===== src/rtl/dieroll_pkg.sv =====
// Shared types and constants for the die-roll serial reporting path.
// Also holds the face-to-decimal conversion used at request accept.
package dieroll_pkg;

    typedef enum logic [2:0] {
        IDLE,
        START,
        DATA,
        STOP,
        DONE
    } state_t;

    typedef enum logic [1:0] {
        SEQ_IDLE,
        SEQ_SEND,
        SEQ_DONE
    } seq_t;

    localparam logic [7:0] ASCII_ZERO  = 8'h30;
    localparam logic [7:0] ASCII_CR    = 8'h0D;
    localparam logic [7:0] ASCII_LF    = 8'h0A;
    localparam int         FRAME_BYTES = 4;

    typedef struct packed {
        logic [1:0] tens;
        logic [3:0] ones;
    } digits_t;

    // Face never exceeds 32, so a comparator chain replaces a divider.
    function automatic digits_t to_digits(input logic [5:0] face);
        digits_t d;
        d = '0;
        if (face >= 6'd30) begin
            d.tens = 2'd3;
            d.ones = 4'(face - 6'd30);
        end else if (face >= 6'd20) begin
            d.tens = 2'd2;
            d.ones = 4'(face - 6'd20);
        end else if (face >= 6'd10) begin
            d.tens = 2'd1;
            d.ones = 4'(face - 6'd10);
        end else begin
            d.tens = 2'd0;
            d.ones = 4'(face);
        end
        return d;
    endfunction

endpackage


===== src/rtl/dieroll_uart_tx_if.sv =====
// Request/status handshake between the roll source and the serial reporter.
interface dieroll_uart_tx_if;

    logic       i_valid;
    logic [4:0] i_dieRoll;
    logic       o_ready;
    logic       o_done;

    modport master (
        output i_valid,
        output i_dieRoll,
        input  o_ready,
        input  o_done
    );

    modport slave (
        input  i_valid,
        input  i_dieRoll,
        output o_ready,
        output o_done
    );

endinterface


===== src/rtl/uart_tx_byte.sv =====
// Generic 8N1 byte serializer with registered line output.
// A start request in the final stop-bit cycle chains the next byte with no gap.
//
// state | meaning
// IDLE  | line high, waiting for start_i
// START | driving the start bit (0)
// DATA  | driving data bits, LSB first
// STOP  | driving the stop bit (1); done_o on its last cycle
module uart_tx_byte
    import dieroll_pkg::*;
#(
    parameter int CLKS_PER_BIT = 434
) (
    input  logic       i_clk,
    input  logic       i_reset_n,
    input  logic       start_i,
    input  logic [7:0] byte_i,
    output logic       tx_o,
    output logic       busy_o,
    output logic       done_o
);

    localparam int CW = (CLKS_PER_BIT > 2) ? $clog2(CLKS_PER_BIT) : 1;
    localparam logic [CW-1:0] BAUD_LAST = CW'(CLKS_PER_BIT - 1);

    state_t        state_q, state_d;
    logic [CW-1:0] baud_q, baud_d;
    logic [2:0]    bit_q, bit_d;
    logic [7:0]    shift_q, shift_d;
    logic          tx_q, tx_d;
    logic          bit_end;

    assign bit_end = (baud_q == BAUD_LAST);
    assign tx_o    = tx_q;
    assign busy_o  = (state_q != IDLE);

    always_comb begin
        state_d = state_q;
        baud_d  = baud_q;
        bit_d   = bit_q;
        shift_d = shift_q;
        tx_d    = 1'b1;
        done_o  = 1'b0;

        if (state_q != IDLE) begin
            baud_d = bit_end ? '0 : baud_q + 1'b1;
        end

        case (state_q)
            IDLE: begin
                if (start_i) begin
                    state_d = START;
                    shift_d = byte_i;
                    baud_d  = '0;
                end
            end
            START: begin
                if (bit_end) begin
                    state_d = DATA;
                    bit_d   = '0;
                end
            end
            DATA: begin
                if (bit_end) begin
                    shift_d = {1'b0, shift_q[7:1]};
                    if (bit_q == 3'd7) begin
                        state_d = STOP;
                        bit_d   = '0;
                    end else begin
                        bit_d = bit_q + 1'b1;
                    end
                end
            end
            STOP: begin
                if (bit_end) begin
                    done_o = 1'b1;
                    if (start_i) begin
                        state_d = START;
                        shift_d = byte_i;
                    end else begin
                        state_d = IDLE;
                    end
                end
            end
            default: state_d = IDLE;
        endcase

        // Line level follows the state being entered, so tx_q lines up with state_q.
        case (state_d)
            START:   tx_d = 1'b0;
            DATA:    tx_d = shift_d[0];
            default: tx_d = 1'b1;
        endcase
    end

    always_ff @(posedge i_clk or negedge i_reset_n) begin
        if (!i_reset_n) begin
            state_q <= IDLE;
            baud_q  <= '0;
            bit_q   <= '0;
            shift_q <= '0;
            tx_q    <= 1'b1;
        end else begin
            state_q <= state_d;
            baud_q  <= baud_d;
            bit_q   <= bit_d;
            shift_q <= shift_d;
            tx_q    <= tx_d;
        end
    end

endmodule


===== src/rtl/dieroll_uart_tx.sv =====
// Reports each accepted die roll as "<tens><ones>\r\n" over UART 8N1.
//
// state    | meaning
// SEQ_IDLE | o_ready high, waiting for i_valid
// SEQ_SEND | serializer busy on frame byte idx_q
// SEQ_DONE | one-cycle o_done after the last stop bit
module dieroll_uart_tx
    import dieroll_pkg::*;
#(
    parameter int CLKS_PER_BIT = 434
) (
    input  logic                i_clk,
    input  logic                i_reset_n,
    dieroll_uart_tx_if.slave    bus,
    output logic                o_tx
);

    seq_t       seq_q, seq_d;
    logic [1:0] idx_q, idx_d;
    digits_t    dig_q, dig_d;
    digits_t    dig_in;
    logic [5:0] face;
    logic       accept;
    logic       ser_start;
    logic [7:0] ser_byte;
    logic       ser_busy;
    logic       ser_done;

    function automatic logic [7:0] frame_byte(input logic [1:0] idx, input digits_t d);
        logic [7:0] b;
        b = ASCII_LF;
        case (idx)
            2'd0:    b = ASCII_ZERO + {6'd0, d.tens};
            2'd1:    b = ASCII_ZERO + {4'd0, d.ones};
            2'd2:    b = ASCII_CR;
            default: b = ASCII_LF;
        endcase
        return b;
    endfunction

    assign face        = {1'b0, bus.i_dieRoll} + 6'd1;
    assign dig_in      = to_digits(face);
    assign bus.o_ready = (seq_q == SEQ_IDLE) && !ser_busy;
    assign bus.o_done  = (seq_q == SEQ_DONE);
    assign accept      = bus.o_ready && bus.i_valid;

    always_comb begin
        seq_d     = seq_q;
        idx_d     = idx_q;
        dig_d     = dig_q;
        ser_start = 1'b0;
        ser_byte  = frame_byte(2'd0, dig_in);

        case (seq_q)
            SEQ_IDLE: begin
                if (accept) begin
                    seq_d     = SEQ_SEND;
                    idx_d     = '0;
                    dig_d     = dig_in;
                    ser_start = 1'b1;
                end
            end
            SEQ_SEND: begin
                // Next byte is offered during the stop bit so it chains without a gap.
                ser_byte = frame_byte(idx_q + 2'd1, dig_q);
                if (ser_done) begin
                    if (idx_q == 2'(FRAME_BYTES - 1)) begin
                        seq_d = SEQ_DONE;
                    end else begin
                        idx_d     = idx_q + 2'd1;
                        ser_start = 1'b1;
                    end
                end
            end
            SEQ_DONE: seq_d = SEQ_IDLE;
            default:  seq_d = SEQ_IDLE;
        endcase
    end

    always_ff @(posedge i_clk or negedge i_reset_n) begin
        if (!i_reset_n) begin
            seq_q <= SEQ_IDLE;
            idx_q <= '0;
            dig_q <= '0;
        end else begin
            seq_q <= seq_d;
            idx_q <= idx_d;
            dig_q <= dig_d;
        end
    end

    uart_tx_byte #(
        .CLKS_PER_BIT(CLKS_PER_BIT)
    ) u_tx_byte (
        .i_clk     (i_clk),
        .i_reset_n (i_reset_n),
        .start_i   (ser_start),
        .byte_i    (ser_byte),
        .tx_o      (o_tx),
        .busy_o    (ser_busy),
        .done_o    (ser_done)
    );

endmodule


===== src/flat_wrapper.sv =====
// flat-port wrapper written by rule: the top's interface ports become plain ports
module dieroll_uart_tx_flat import dieroll_pkg::*;
#(
    parameter int CLKS_PER_BIT = 434
)
  (i_clk, i_reset_n, o_tx, bus_i_valid, bus_i_dieRoll, bus_o_ready, bus_o_done);
  dieroll_uart_tx_if bus_i ();
  input  logic i_clk;
  input  logic i_reset_n;
  output logic o_tx;
  input wire logic [$bits(bus_i.i_valid)-1:0] bus_i_valid;
  input wire logic [$bits(bus_i.i_dieRoll)-1:0] bus_i_dieRoll;
  output wire logic [$bits(bus_i.o_ready)-1:0] bus_o_ready;
  output wire logic [$bits(bus_i.o_done)-1:0] bus_o_done;
  assign bus_i.i_valid = bus_i_valid;
  assign bus_i.i_dieRoll = bus_i_dieRoll;
  assign bus_o_ready = bus_i.o_ready;
  assign bus_o_done = bus_i.o_done;
  dieroll_uart_tx #(.CLKS_PER_BIT(CLKS_PER_BIT)) u_core (.i_clk(i_clk), .i_reset_n(i_reset_n), .bus(bus_i), .o_tx(o_tx));
endmodule

===== config.mk =====
export PLATFORM = asap7
export DESIGN_NAME = dieroll_uart_tx_flat
export DESIGN_NICKNAME = d
export VERILOG_FILES = /design/src/rtl/dieroll_pkg.sv /design/src/rtl/dieroll_uart_tx_if.sv /design/src/rtl/uart_tx_byte.sv /design/src/rtl/dieroll_uart_tx.sv /design/src/flat_wrapper.sv
export SDC_FILE = /design/constraint.sdc
export NUM_CORES = 1
export LEC_CHECK = 0
export BUFFER_PORTS_ARGS = -buffer_cell BUFx2_ASAP7_75t_R
export CORE_UTILIZATION = 55
export CORNER = TC
export CTS_CLUSTER_DIAMETER = 15
export DETAILED_ROUTE_END_ITERATION = 12
export PLACE_DENSITY = 0.75
export SKIP_LAST_GASP = 1
export SLEW_MARGIN = 20
export SYNTH_ARGS = -nofsm -noshare
export SYNTH_HDL_FRONTEND = slang
export SYNTH_SLANG_ARGS = --single-unit

===== constraint.sdc =====
# times in ps, capacitances in fF
create_clock -name i_clk -period 390 [get_ports i_clk]
set_input_delay 39 -clock i_clk [delete_from_list [all_inputs] [get_ports i_clk]]
set_output_delay 39 -clock i_clk [all_outputs]
set_load 0.5 [all_outputs]

Word-level counts from Yosys, hierarchy flattened
Cells that the tools add are included.

Input bits: 8. Register bits after elaboration: 34. Memories: 0. Output and inout bits: 3. Bits in latches: 0. RAM bits: 0. Bits in read-only memories: 0.

$lt $le $gt $ge: 3. $mul: 0. Shift-type cells: 0. Divide/modulo/power cells: 0. Reductions and logical operators: 15. Mux-type cells: 39. Equal/unequal tests: 19. Add/sub/neg operators: 10. Bitwise gates (word level): 0.

Operators with widths (number): case mux 8 bit (3 select lines) (2); 2-to-1 mux 9 bit (4); 2-to-1 mux 8 bit (4); 2-to-1 mux 3 bit (8); adder 6 x 2 -> 7 bit (first input constant) (2); greater-or-equal comparator 6 x 5 -> 1 bit (second input constant) (2); 2-to-1 mux 2 bit (6); 2-to-1 mux 6 bit (2); case mux 3 bit (4 select lines) (1); adder 9 x 1 -> 9 bit (second input constant) (1); == test 3 x 2 -> 1 bit (second input constant) (3); == test 9 bit (second input constant) (1); AND reduction 3 bit (3); != test 2 bit (second input constant) (4); case mux 2 bit (2 select lines) (2); subtractor 4 bit (second input constant) (2); adder 6 x 4 -> 7 bit (first input constant) (1); adder 5 x 1 -> 6 bit (second input constant) (1); == test 2 bit (second input constant) (3); == test 3 x 1 -> 1 bit (second input constant) (2); greater-or-equal comparator 6 x 4 -> 1 bit (second input constant) (1); 2-to-1 mux 1 bit (6); != test 2 x 1 -> 1 bit (second input constant) (3); case mux 3 bit (2 select lines) (1); 15 further kinds (21).

Logic depth before layout (Yosys ltp)
Gate-level depths: netlist of run 1.

Word-level depth: 11. Gate-level depth with buffers: 8. Depth with buffers taken out: 6.

Hierarchy
From an unflattened synthesis of run 1, not the netlist that was laid out.

Cell total of the unflattened synthesis: 249. Area, all modules: 32.834 sq um.

Modules (own cells, without submodules): uart_tx_byte (instances 1, cells each 150, area each 20.776 sq um); dieroll_uart_tx (instances 1, cells each 99, area each 12.058 sq um).

Worst setup path before layout of run 1
Ideal clock, no wire load.

Kind: register to register. From: reg u_core.u_tx_byte.state_q[1]. To: reg u_core.u_tx_byte.baud_q[8]. Setup time: 18.8 ps. Period minus slack after synthesis: 314.5 ps. Slack: 75.5 ps. Data required time: 371.2 ps. Arrival: 295.8 ps. Buffers on the path: 0. Cell stages (with the launch flop): 7. Cell sequence: DFFASRHQNx1 -> AND2x2 -> OR5x1 -> OR3x1 -> OR3x1 -> XNOR2x2 -> AND2x2.

Longest elaborated chain between the ends: 8. Elaborated cells on any way between the ends: 13. Classes of those cells: eq/ne: 1; mux: 7; reduce/logical: 5.

RTL lines: start, declared (line uart_tx_byte.sv:26) `state_t state_q, state_d;`; start signal, assigned (line uart_tx_byte.sv:104) `state_q <= state_d;`; nonzero test 3 bit (line uart_tx_byte.sv:35, uart_tx_byte.sv:45); logical NOT 1 bit (line dieroll_uart_tx.sv:43) `assign bus.o_ready = (seq_q == SEQ_IDLE) && !ser_busy;`; logical AND 1 bit (line dieroll_uart_tx.sv:43); logical AND 1 bit (line dieroll_uart_tx.sv:45) `assign accept = bus.o_ready && bus.i_valid;`; 2-to-1 mux 1 bit (line dieroll_uart_tx.sv:56) `if (accept) begin`; case mux 1 bit (2 select lines) (line dieroll_uart_tx.sv:54) `case (seq_q)`; 2-to-1 mux 9 bit (line uart_tx_byte.sv:51) `if (start_i) begin`; 2-to-1 mux 9 bit * (line uart_tx_byte.sv:49) `case (state_q)`; net u_core.u_tx_byte.baud_d[8] (line uart_tx_byte.sv:27) `logic [CW-1:0] baud_q, baud_d;`; end signal, assigned (line uart_tx_byte.sv:105) `baud_q <= baud_d;`; end, declared (line uart_tx_byte.sv:27).

Mark *: on every way through the listed nets, which the timed path passes. The rest lies on a longest branch. A chain may end at the register's enable or synchronous reset.

Final worst setup path of run 1
From: reg u_core.u_tx_byte.baud_q[6]. To: reg u_core.u_tx_byte.shift_q[4].

Longest elaborated chain between the ends: 8. Elaborated cells on any way between the ends: 11. Classes of those cells: eq/ne: 3; mux: 7; reduce/logical: 1.

RTL lines: == test 9 bit * (line uart_tx_byte.sv:33) `assign bit_end = (baud_q == BAUD_LAST);`; 2-to-1 mux 1 bit (line uart_tx_byte.sv:75) `if (bit_end) begin`; 2-to-1 mux 1 bit (line uart_tx_byte.sv:49); 2-to-1 mux 1 bit (line dieroll_uart_tx.sv:66) `if (ser_done) begin`; case mux 1 bit (2 select lines) (line dieroll_uart_tx.sv:54); 2-to-1 mux 8 bit (2 in a row); case mux 8 bit (3 select lines); end signal, assigned (line uart_tx_byte.sv:107) `shift_q <= shift_d;`; end, declared (line uart_tx_byte.sv:29) `logic [7:0] shift_q, shift_d;`.

Mark *: on every way between the ends. The rest lies on a longest branch, timed or not. The select of a mux whose other input is x is not followed.

==> Implementation_results.wiki, run 1 <==
{| class="wikitable"
! Metric !! Value
|-
| Yosys top cell by area || DFFASRHQNx1_ASAP7_75t_R
|-
| Largest net degree at the start of global routing || 34
|-
| Pre-Repair DR Iteration Count || 4
|-
| Count of cell instances traversed by the critical path || 6
|-
| Post-Synthesis Mean Instance Area || 0.1345 sq um
|-
| Vias per std cell || 6.619
|-
| Type of origin of the critical path || flip-flop
|-
| Ys Warns || 1
|-
| Gate count after technology mapping || 228
|-
| Area used by multi-input combinational logic || 15.69 sq um
|-
| Count of buffer and inverter cells on the critical path || 1
|-
| CP max stage delay || 78 ps
|-
| Synthesized flop and latch total || 33
|-
| Top-area cell type share of the netlist area || 40.78%
|-
| Clk buf depth || 2
|-
| I/O pin total || 11
|-
| Critical path data required time || about 420 ps
|-
| Final setup violating endpoints || 0
|-
| Die outline height || roughly 9.5 um
|-
| M4 wire length || 40 um
|-
| IO Port Bufs || 10
|-
| Routed wire length || 499 um
|-
| Power per cell area || 3988 mW/mm^2
|-
| CTS root buf || BUFx2_ASAP7_75t_R
|-
| Antenna fix cells || 0
|-
| Site row count || 27
|-
| Final setup TNS || 0 ps
|-
| Cell variety after synth || 32
|-
| Critical-path maximum fanout || 8
|-
| Count of endpoints failing hold in the final timing report || 0
|-
| Most instantiated library cell after synthesis || DFFASRHQNx1_ASAP7_75t_R
|-
| Number of buffers created by CTS || 5
|-
| Worst hold path class || in -> async
|-
| Register area || 12.51 sq um
|-
| Outcome || completed
|-
| Number of global-route vias before repair || around 1.9k
|-
| List of cells traversed by the critical path || INVx1, OR3x1, OR5x1, NAND2x1, OA21x2, AO221x1
|-
| Cell Area, Synth || 30.68 sq um
|-
| Dpl hpwl || approximately 380 um
|-
| Dpl ws || 62.52 ps
|-
| DRT M2 WL || roughly 200 um
|-
| Global-route wire length before repair || 823 um
|-
| Post-route setup slack || 56.36 ps
|-
| Remaining max-slew budget at the tightest pin || between 50% and 60%
|-
| Effective utilization at floorplan || roughly 57%
|-
| Post-layout total power || 0.1380 mW
|-
| Static leakage power || 28.34 nW
|-
| Slew Viols, Final || 0
|-
| Maximum vdd ir drop || 0.0009675 V
|-
| Share of layout cells above drive strength 1 || 25.18%
|-
| Remaining global-route overflow || 0
|-
| Crit end category || flip-flop
|-
| Critical Path AT || 368 ps
|-
| M3 wire length || 249 um
|-
| Largest cells by area after synthesis || DFFASRHQNx1_ASAP7_75t_R, AO21x1_ASAP7_75t_R, INVx1_ASAP7_75t_R
|-
| Top achievable clock speed || between 2000 and 3000 MHz
|-
| Final routed DRC violation total || 0
|-
| Area inside the core boundary || 53.93 sq um
|-
| Instance area at placement || 33.93 sq um
|-
| Avg WL per Cell || 1.521 um
|-
| Final design utilization || between 60 and 70%
|-
| Largest clock skew in the final design || 5.168 ps
|-
| Number of hold-repair buffers added at the cts stage || 0
|-
| Fill cell total of the finished layout || 304
|-
| Tmin final || 333.6 ps
|-
| Clock-pin slew on the worst setup and hold paths || 32 ps
|-
| Global router's overall resource usage || 7.162%
|-
| Global placer's final weighted congestion || 0.5254
|-
| Top_reg_cell synth || DFFASRHQNx1_ASAP7_75t_R
|-
| Layout-stage area growth over the synthesis result || 12.83%
|-
| Fraction of synthesis flops using an asynchronous set or reset pin || 100.0%
|-
| Final design instance area without fill || 34.61 sq um
|-
| TritonCTS clock tree || done
|-
| H-tree levels || 2
|-
| Via count || about 2.2k
|-
| Count of maximum capacitance violations || 0
|-
| Number of routed nets with antenna violations || 0
|-
| Resized cells post-CTS || 0
|-
| Die span in x || 9.468 um
|-
| Violation count after the first detailed-route iteration || 40
|-
| Category of cells accounting for the largest share of critical-path delay || simple AND/OR/NAND/NOR gates
|-
| RSZ-0062 raised after global routing || false
|-
| Number of nets in the final layout || between 200 and 300
|-
| Die footprint || between 80 and 90 sq um
|-
| Clock insertion delay at the later pin of the skew report || 51 ps
|-
| Type of the worst setup path || reg -> reg
|-
| Synth top cells by count || DFFASRHQNx1_ASAP7_75t_R, INVx1_ASAP7_75t_R, AO21x1_ASAP7_75t_R, AND2x2_ASAP7_75t_R, NAND2x1_ASAP7_75t_R
|-
| Clock sink total || 33
|-
| Share of synthesized area occupied by flip-flops and latches || 40.78%
|-
| Tcrit/Tclk final || approximately 86%
|-
| Slew at the pin closest to its max-slew limit || 148.8 ps
|-
| R2R depth || 6
|-
| Master of the slowest instance on the critical path || DFFASRHQNx1_ASAP7_75t_R
|-
| Post-CTS setup buffer count || 0
|}
==> area by class of cell <==
type,count,area share (%)
tie cells,33,4.170
clock inverters,1,0.2106
well taps,54,4.549
flip-flops and latches,33,36.14
clock buffers,7,1.769
repair buffers,16,3.623
inverters,33,4.212
multi-input cells,151,45.32
==> routing by layer <==
layer / up-vias / track usage (%) / part of all wire (%)
M7: - / 0 / 0
M6: 0 / 0 / 0
M5: 0 / 2.127 / 1.8
M4: 7 / 2.081 / 8.0
M3: 99 / 14.19 / 50
M2: 1224 / 16.54 / 40
M1: 841 / - / -
==> worst paths after layout <==
path / start / to / slack, ps
setup reg to reg: u_core.u_tx_byte.baud_q[6] / u_core.u_tx_byte.shift_q[4] / 56
setup / recovery: u_core.u_tx_byte.baud_q[6] / u_core.u_tx_byte.shift_q[4] / 56
hold / removal: i_reset_n / u_core.u_tx_byte.shift_q[4] / 6
max in group asynchronous: i_reset_n / u_core.u_tx_byte.tx_o / 320
min in group i_clk: bus_i_dieRoll[4] / u_core.dig_q[5] / 31
hold reg to reg: u_core.u_tx_byte.shift_q[6] / u_core.u_tx_byte.shift_q[6] / 57
==> where the power goes <==
group | switching (mW) | internal, mW | leakage (nW)
combinational | 0.00928 | 0.00561 | 22.2
clock | 0.0339 | 0.0251 | 0.725
sequential | 0 | 0.0641 | 5.39
==> stage by stage <==
step	std cells	hold WS (ps)
floorplan	260	12.33
global placement	320	59.37
detailed placement	320	58.27
CTS	328	8.027
global route	328	8.661
finish	328	6.307
==> state kept, by name, indices dropped and copies added, names as in the netlist <==
signal and cells:
u_core.idx_q 2, u_core.seq_q 2, u_core.dig_q 6, u_core.u_tx_byte.shift_q 8, u_core.u_tx_byte.baud_q 9, u_core.u_tx_byte.bit_q 3, u_core.u_tx_byte.tx_o 1, u_core.u_tx_byte.state_q 2
==> cell usage in the layout (no fill, tap or decap), drive strengths merged <==
| cell | count |
|---|---|
| DFFASRHQN | 33 |
| NOR3 | 2 |
| TIEHI | 33 |
| OR2 | 6 |
| AOI21 | 5 |
| AO221 | 5 |
| OAI22 | 3 |
| AND4 | 2 |
| AOI22 | 2 |
| OR5 | 4 |
| BUF | 23 |
| OR4 | 10 |
| AO32 | 1 |
| AND2 | 13 |
| NAND2 | 12 |
| OA21 | 9 |
| NOR2 | 10 |
| AO21 | 21 |
| OR3 | 11 |
| NAND3 | 1 |
| INV | 34 |
| OAI21 | 8 |
| OA211 | 6 |
| MAJ | 1 |
| XNOR2 | 8 |
| AND3 | 11 |
==> kinds of logic after synthesis <==
family                     synth area share [%]
AOI/OAI and AO/OA                         21.39
xor gates and xnor gates                  4.183
adders and majority gates                0.4278
buffers and inverters                     7.937
DFF                                       40.78
other                                    0.1426
and+or+nand+nor                           25.14
No activity file was read; power rests on OpenSTA's default activity.
==> inputs of run 2 (changes only) <==
--- a/config.mk
+++ b/config.mk
@@ -8,6 +8,7 @@
 export BUFFER_PORTS_ARGS = -buffer_cell BUFx2_ASAP7_75t_R
 export CORE_UTILIZATION = 55
 export CORNER = TC
+export CTS_BUF_LIST = BUFx8_ASAP7_75t_R
 export CTS_CLUSTER_DIAMETER = 15
 export DETAILED_ROUTE_END_ITERATION = 12
 export PLACE_DENSITY = 0.75
==> run 2 against run 1 <==
Compared with the run above: sequential power rose by 1%; hold slack better by 8.0 ps; via count decreased by 1.2%; clock skew fell by 2.9 ps; clock power up 51%; maximum frequency grew 1.9%; sequential share of layout area shrank 0.50 points; setup slack gained 6.1 ps; routed wire length rose by 0.20%; critical path depth did not move; first-iteration DRC count shrank 2.5%; critical path type unchanged; critical endpoint unchanged; largest power group is now clock; highest routed layer unchanged.
==> Implementation_results.wiki, run 2 (synthesis results as in run 1) <==
{| class="wikitable"
! Metric !! Value
|-
| Largest register FFs || 9 (unchanged)
|-
| Clk buf depth || 2 (unchanged)
|-
| Vias per std cell || 6.540 (-1.2%)
|-
| Global-route wire length before repair || 825 um (+0.24%)
|-
| Internal || 0.1240 mW (+31%)
|-
| Number of routed nets with antenna violations || 0 (unchanged)
|-
| M3 Track Usage GR || 14.23% (+0.036 points)
|-
| Clock sink total || 33 (unchanged)
|-
| M4 capacity usage during global routing || 2.081% (unchanged)
|-
| Violation count after the first detailed-route iteration || 39 (-2.5%)
|-
| Portion of total power attributed to sequential cells || 38.4% (-8.0 points)
|-
| Final setup violating endpoints || 0 (unchanged)
|-
| Critical-path maximum fanout || 8 (unchanged)
|-
| Post-CTS setup buffer count || 0 (unchanged)
|-
| Pre-Repair DR Iteration Count || 4 (unchanged)
|-
| TritonCTS clock tree || done
|-
| Effective utilization at floorplan || 56.88% (unchanged)
|-
| Power per cell area || 4811 mW/mm^2 (+21%)
|-
| Gate power share || 8.8% (-2.0 points)
|-
| Setup slack of the worst register-to-register path || 62 ps (+6 ps)
|-
| Site row count || 27 (unchanged)
|-
| Remaining global-route overflow || 0 (unchanged)
|-
| Remaining max-slew budget at the tightest pin || 53.53% (about the same)
|-
| Slew Viols, Final || 0 (unchanged)
|-
| R2R depth || 6 (unchanged)
|-
| Critical path data required time || 419 ps (-5 ps)
|-
| Count of endpoints failing hold in the final timing report || 0 (unchanged)
|-
| Layout-stage area growth over the synthesis result || 14.40%
|-
| I/O pin total || 11 (unchanged)
|-
| Avg WL per Cell || 1.524 um (+0.20%)
|-
| GRT busiest layer || M2
|-
| Commonest non-fill, non-tap cells in the layout || INVx1_ASAP7_75t_R, DFFASRHQNx1_ASAP7_75t_R, TIEHIx1_ASAP7_75t_R, AO21x1_ASAP7_75t_R, AND2x2_ASAP7_75t_R
|-
| Post-layout total power || 0.1688 mW (+22%)
|-
| Slew at the pin closest to its max-slew limit || 148.7 ps (-0.05396 ps)
|-
| Tmin final || 327.5 ps (-6.105 ps)
|-
| Resized cells post-CTS || 0 (unchanged)
|-
| M2 track utilization from global routing || 16.58% (+0.043 points)
|-
| Endpoint of the worst-slack reg-to-reg timing path || u_core.u_tx_byte.shift_q[4]
|-
| Number of global-route vias before repair || 1935 (+0.31%)
|-
| Number of nets in the final layout || 281 (unchanged)
|-
| Outcome || completed
|-
| Maximum vdd ir drop || 0.001762 V (+82%)
|-
| Final setup TNS || 0 ps (unchanged)
|-
| CTS root buf || BUFx8_ASAP7_75t_R
|-
| Antenna fix cells || 0 (unchanged)
|-
| Instance count after placement with tap cells included || 320 (unchanged)
|-
| Type of the worst setup path || reg -> reg
|-
| RSZ-0062 raised after global routing || false
|-
| Share of layout cells above drive strength 1 || 24.82% (-0.36 points)
|-
| Number of standard cells in the final layout excluding fillers || 328 (unchanged)
|-
| Global router's overall resource usage || 7.129% (-0.033 points)
|-
| Top achievable clock speed || 3053 MHz (+1.9%)
|-
| Leading registers by flop count || u_core.u_tx_byte.baud_q: 9 flops, u_core.u_tx_byte.shift_q: 8 flops, u_core.dig_q: 6 flops
|-
| Type of origin of the critical path || flip-flop
|-
| Count of maximum capacitance violations || 0 (unchanged)
|-
| IO Port Bufs || 10 (unchanged)
|-
| Via count || 2145 (-1.2%)
|-
| H-tree levels || 2 (unchanged)
|-
| Beginning of the worst register-to-register path || u_core.u_tx_byte.baud_q[6]
|-
| Global placer's final weighted congestion || 0.5254 (unchanged)
|-
| Crit end category || flip-flop
|-
| Clock-pin slew on the worst setup and hold paths || 16 ps (-16 ps)
|-
| Fraction of power spent switching nets || 26.55% (-4.7 points)
|-
| Static leakage power || 29.15 nW (+2.9%)
|-
| Number of buffers created by CTS || 5 (unchanged)
|-
| Number of hold-repair buffers added at the cts stage || 0 (unchanged)
|-
| Critical Path AT || 357 ps (-11 ps)
|-
| Final routed DRC violation total || 0 (unchanged)
|-
| Clock insertion delay at the later pin of the skew report || 47 ps (-4 ps)
|-
| Die outline height || 9.468 um (unchanged)
|-
| Routed wire length || 500 um (+0.20%)
|-
| Die span in x || 9.468 um (unchanged)
|-
| Net switching power figure || 0.04482 mW (+3.8%)
|-
| Tcrit/Tclk final || 83.98% (-1.6 points)
|-
| Worst hold path class || in -> async
|-
| Final hold slack || 14.29 ps (+7.986 ps)
|-
| Register with the most flip-flops || u_core.u_tx_byte.baud_q
|-
| Dpl hpwl || 382.9 um (unchanged)
|-
| Clock network fraction of total power || 52.8% (+10 points)
|-
| Largest net degree at the start of global routing || 34 (unchanged)
|-
| Area inside the core boundary || 53.93 sq um (unchanged)
|-
| Die footprint || 89.64 sq um (unchanged)
|-
| Largest clock skew in the final design || 2.290 ps (-2.878 ps)
|}
==> run 2: worst max-delay path: stages, from the launching register on <==
cell and delay [ps]:
DFFASRHQNx1_ASAP7_75t_R 72, INVx1_ASAP7_75t_R 20, OR3x1_ASAP7_75t_R 39, OR5x1_ASAP7_75t_R 75
NAND2x1_ASAP7_75t_R 45, OA21x2_ASAP7_75t_R 34, AO221x1_ASAP7_75t_R 22
==> run 2: cell type report <==
type                       instances  area, sq um
clock buffer                       6        1.050
clock inverter                     2       0.1166
fill                             306        18.84
inverter                          33        1.458
multi-input combinational        151        15.69
sequential                        33        12.51
tap                               54        1.575
tie                               33        1.443
timing repair buffer              16        1.254
==> run 2: worst max path at each step <==
stage,depth (start not counted),from,endpoint,slack (ps)
2_1_floorplan,6,u_core.u_tx_byte.state_q[1],u_core.u_tx_byte.baud_q[8],75
3_3_place_gp,6,u_core.u_tx_byte.state_q[1],u_core.u_tx_byte.baud_q[8],70
3_5_place_dp,6,u_core.u_tx_byte.baud_q[6],u_core.u_tx_byte.shift_q[4],63
4_1_cts,6,u_core.u_tx_byte.baud_q[6],u_core.u_tx_byte.shift_q[4],63
5_1_grt,6,u_core.u_tx_byte.baud_q[6],u_core.u_tx_byte.shift_q[4],50
6_report,6,u_core.u_tx_byte.baud_q[6],u_core.u_tx_byte.shift_q[4],62
==> run 2: power by group through the flow <==
stage / logic, mW / clock network [mW] / registers [mW]
5_1_grt: 0.0159 / 0.0926 / 0.0648
2_1_floorplan: 0.0108 / 0 / 0.0664
3_3_place_gp: 0.0148 / 0 / 0.0664
6_report: 0.0149 / 0.0891 / 0.0648
3_5_place_dp: 0.0149 / 0 / 0.0664
4_1_cts: 0.0149 / 0.0906 / 0.0649
==> run 2: routing by layer <==
layer / up-vias / share of wire [%] / wire length, um
M1: 841 / - / -
M2: 1202 / 41 / 205
M3: 94 / 49 / 247
M4: 8 / 7.8 / 39
M5: 0 / 1.6 / 8
M6: 0 / 0 / 0
M7: - / 0 / 0
==> run 2: through the flow <==
| stage | instance area, sq um | worst slack, ps | util [%] |
|---|---|---|---|
| floorplan | 32.08 | 75.45 | - |
| global placement | 33.93 | 70.12 | 62.91 |
| detailed placement | 33.93 | 62.52 | 62.91 |
| CTS | 35.09 | 63.12 | 65.07 |
| global route | 35.09 | 49.92 | 65.07 |
| finish | 35.09 | 62.46 | 65.07 |
==> inputs of run 3 (changes only) <==
==> constraint.sdc (replaced) <==
# times in ps, capacitances in fF
create_clock -name i_clk -period 310 [get_ports i_clk]
set_input_delay 31 -clock i_clk [delete_from_list [all_inputs] [get_ports i_clk]]
set_output_delay 31 -clock i_clk [all_outputs]
set_load 0.5 [all_outputs]
==> run 3 against run 2 <==
Compared with the run above: clock power is 18% higher; clock skew hardly changed; sequential power is 26% higher; maximum frequency is 8.0% higher; setup slack worse by 56 ps; via count is 4.0% higher; hold slack worse by 7.4 ps; clock-buffer cell count is 1 lower; highest routed layer unchanged; combinational power is 27% higher; global-route usage is 0.53 points higher.
==> Implementation_results.wiki, run 3 (synthesis results as in run 1) <==
{| class="wikitable"
! Metric !! Value
|-
| Critical-path maximum fanout || 6 (-2)
|-
| Die outline height || 9.468 um (unchanged)
|-
| Layout-stage area growth over the synthesis result || 18.01%
|-
| Type of the worst setup path || reg -> reg
|-
| Clock insertion delay at the later pin of the skew report || 47 ps (about the same)
|-
| Largest net degree at the start of global routing || 34 (unchanged)
|-
| Type of origin of the critical path || flip-flop
|-
| Resized cells post-CTS || 0 (unchanged)
|-
| Largest clock skew in the final design || 2.333 ps (+0.04301 ps)
|-
| Instance area at placement || 35.06 sq um (+3.4%)
|-
| M2 track utilization from global routing || 15.01% (-1.6 points)
|-
| Fill cell total of the finished layout || 308 (+0.65%)
|-
| I/O pin total || 11 (unchanged)
|-
| Maximum vdd ir drop || 0.002356 V (+34%)
|-
| Commonest non-fill, non-tap cells in the layout || DFFASRHQNx1_ASAP7_75t_R, TIEHIx1_ASAP7_75t_R, INVx1_ASAP7_75t_R, AO21x1_ASAP7_75t_R, BUFx3_ASAP7_75t_R
|-
| Beginning of the critical path || u_core.u_tx_byte.baud_q[2]
|-
| Via count || 2230 (+4.0%)
|-
| Outcome || completed
|-
| Power per cell area || 5661 mW/mm^2 (+18%)
|-
| Clock sink total || 33 (unchanged)
|-
| Slew at the pin closest to its max-slew limit || 142.5 ps (-6.206 ps)
|-
| Number of buffers created by CTS || 5 (unchanged)
|-
| Pre-Repair DR Iteration Count || 4 (unchanged)
|-
| Post-route setup slack || 6.713 ps (-55.75 ps)
|-
| Count of buffer and inverter cells on the critical path || 1 (unchanged)
|-
| Final setup TNS || 0 ps (unchanged)
|-
| Critical Path AT || 345 ps (-12 ps)
|-
| CP max stage delay || 69 ps (-6 ps)
|-
| Effective utilization at floorplan || 56.88% (unchanged)
|-
| Static leakage power || 31.78 nW (+9.0%)
|-
| Register with the most flip-flops || u_core.u_tx_byte.baud_q
|-
| Remaining max-slew budget at the tightest pin || 55.47% (+1.9 points)
|-
| Largest register FFs || 9 (unchanged)
|-
| Clk buf depth || 2 (unchanged)
|-
| Global-route wire length before repair || 881 um (+6.8%)
|-
| GRT busiest layer || M3
|-
| Vias per std cell || 6.540 (about the same)
|-
| Post-CTS setup buffer count || 0 (unchanged)
|-
| Clock-pin slew on the worst setup and hold paths || 15 ps (about the same)
|-
| RSZ-0062 raised after global routing || false
|-
| Post-layout total power || 0.2049 mW (+21%)
|-
| Instance count after placement with tap cells included || 333 (+4.1%)
|-
| Dpl hpwl || 406.5 um (+6.2%)
|-
| Final design utilization || 67.13% (+2.1 points)
|-
| M4 capacity usage during global routing || 1.711% (-0.37 points)
|-
| Final routed DRC violation total || 0 (unchanged)
|-
| Number of global-route vias before repair || 2079 (+7.4%)
|-
| IO Port Bufs || 10 (unchanged)
|-
| H-tree levels || 2 (unchanged)
|-
| Remaining global-route overflow || 0 (unchanged)
|-
| Count of maximum capacitance violations || 0 (unchanged)
|-
| Number of hold-repair buffers added at the cts stage || 0 (unchanged)
|-
| Worst hold path class || in -> async
|-
| List of cells traversed by the critical path || INVx1, OR4x1, OR5x1, AO221x1, OA211x2, OA21x2
|-
| Final setup violating endpoints || 0 (unchanged)
|-
| Area inside the core boundary || 53.93 sq um (unchanged)
|-
| Number of nets in the final layout || 294 (+4.6%)
|-
| Critical path data required time || 351 ps (-68 ps)
|-
| Number of standard cells in the final layout excluding fillers || 341 (+4.0%)
|-
| M3 Track Usage GR || 17.72% (+3.5 points)
|-
| Die span in x || 9.468 um (unchanged)
|-
| Master of the slowest instance on the critical path || DFFASRHQNx1_ASAP7_75t_R
|-
| Share of layout cells above drive strength 1 || 28.92% (+4.1 points)
|-
| Tmin final || 303.3 ps (-24.25 ps)
|-
| Final design instance area without fill || 36.20 sq um (+3.2%)
|-
| Count of endpoints failing hold in the final timing report || 0 (unchanged)
|-
| Tcrit/Tclk final || 97.83% (+14 points)
|-
| TritonCTS clock tree || done
|-
| Dpl ws || 8.228 ps (-54.29 ps)
|-
| Avg WL per Cell || 1.528 um (+0.23%)
|-
| Routed wire length || 521 um (+4.2%)
|-
| Beginning of the worst register-to-register path || u_core.u_tx_byte.baud_q[2]
|-
| Violation count after the first detailed-route iteration || 43 (+10%)
|-
| Slew Viols, Final || 0 (unchanged)
|-
| Global router's overall resource usage || 7.661% (+0.53 points)
|-
| Leading registers by flop count || u_core.u_tx_byte.baud_q: 9 flops, u_core.u_tx_byte.shift_q: 8 flops, u_core.dig_q: 6 flops
|-
| Die footprint || 89.64 sq um (unchanged)
|-
| Top achievable clock speed || 3297 MHz (+8.0%)
|-
| Final hold slack || 6.874 ps (-7.420 ps)
|-
| Antenna fix cells || 0 (unchanged)
|-
| Crit end category || flip-flop
|-
| Global placer's final weighted congestion || 0.5605 (+6.7%)
|-
| Site row count || 27 (unchanged)
|-
| Number of routed nets with antenna violations || 0 (unchanged)
|-
| Category of cells accounting for the largest share of critical-path delay || simple AND/OR/NAND/NOR gates
|-
| CTS root buf || BUFx8_ASAP7_75t_R
|}
## run 3: worst paths after layout
kind / end / slack [ps] / cells past startpoint
worst max-delay path: u_core.u_tx_byte.shift_q[0] / 7 / 6
worst min-delay path: u_core.dig_q[1] / 7 / 1
worst max register to register: u_core.u_tx_byte.shift_q[0] / 7 / 6
worst min register to register: u_core.u_tx_byte.shift_q[6] / 58 / 1
max in group asynchronous: u_core.u_tx_byte.tx_o / 240 / 1
min in group i_clk: u_core.dig_q[5] / 29 / 3
## run 3: cell type report
| class | instances | area, sq um | area share, % |
|---|---|---|---|
| Timing Repair Buffer | 29 | 2.391 | 6.605 |
| Clock inverter | 3 | 0.2041 | 0.5638 |
| Clock buffer | 5 | 0.8748 | 2.416 |
| Inverter | 33 | 1.458 | 4.027 |
| Tap cell | 54 | 1.575 | 4.350 |
| Tie cell | 33 | 1.443 | 3.987 |
| Multi-Input combinational cell | 151 | 15.75 | 43.50 |
| Sequential cell | 33 | 12.51 | 34.55 |
## run 3: power by group
group	internal, mW	total (mW)	switching (mW)
sequential	0.0816	0.0816	0
combinational	0.00706	0.0189	0.0118
clock	0.0579	0.105	0.0466
## run 3: routing by layer
layer,routed length [um],part of all wire (%),vias up
M1,-,-,867
M2,180,35,1249
M3,292,56,102
M4,34,6.5,12
M5,13,2.5,0
M6,0,0,0
M7,0,0,-
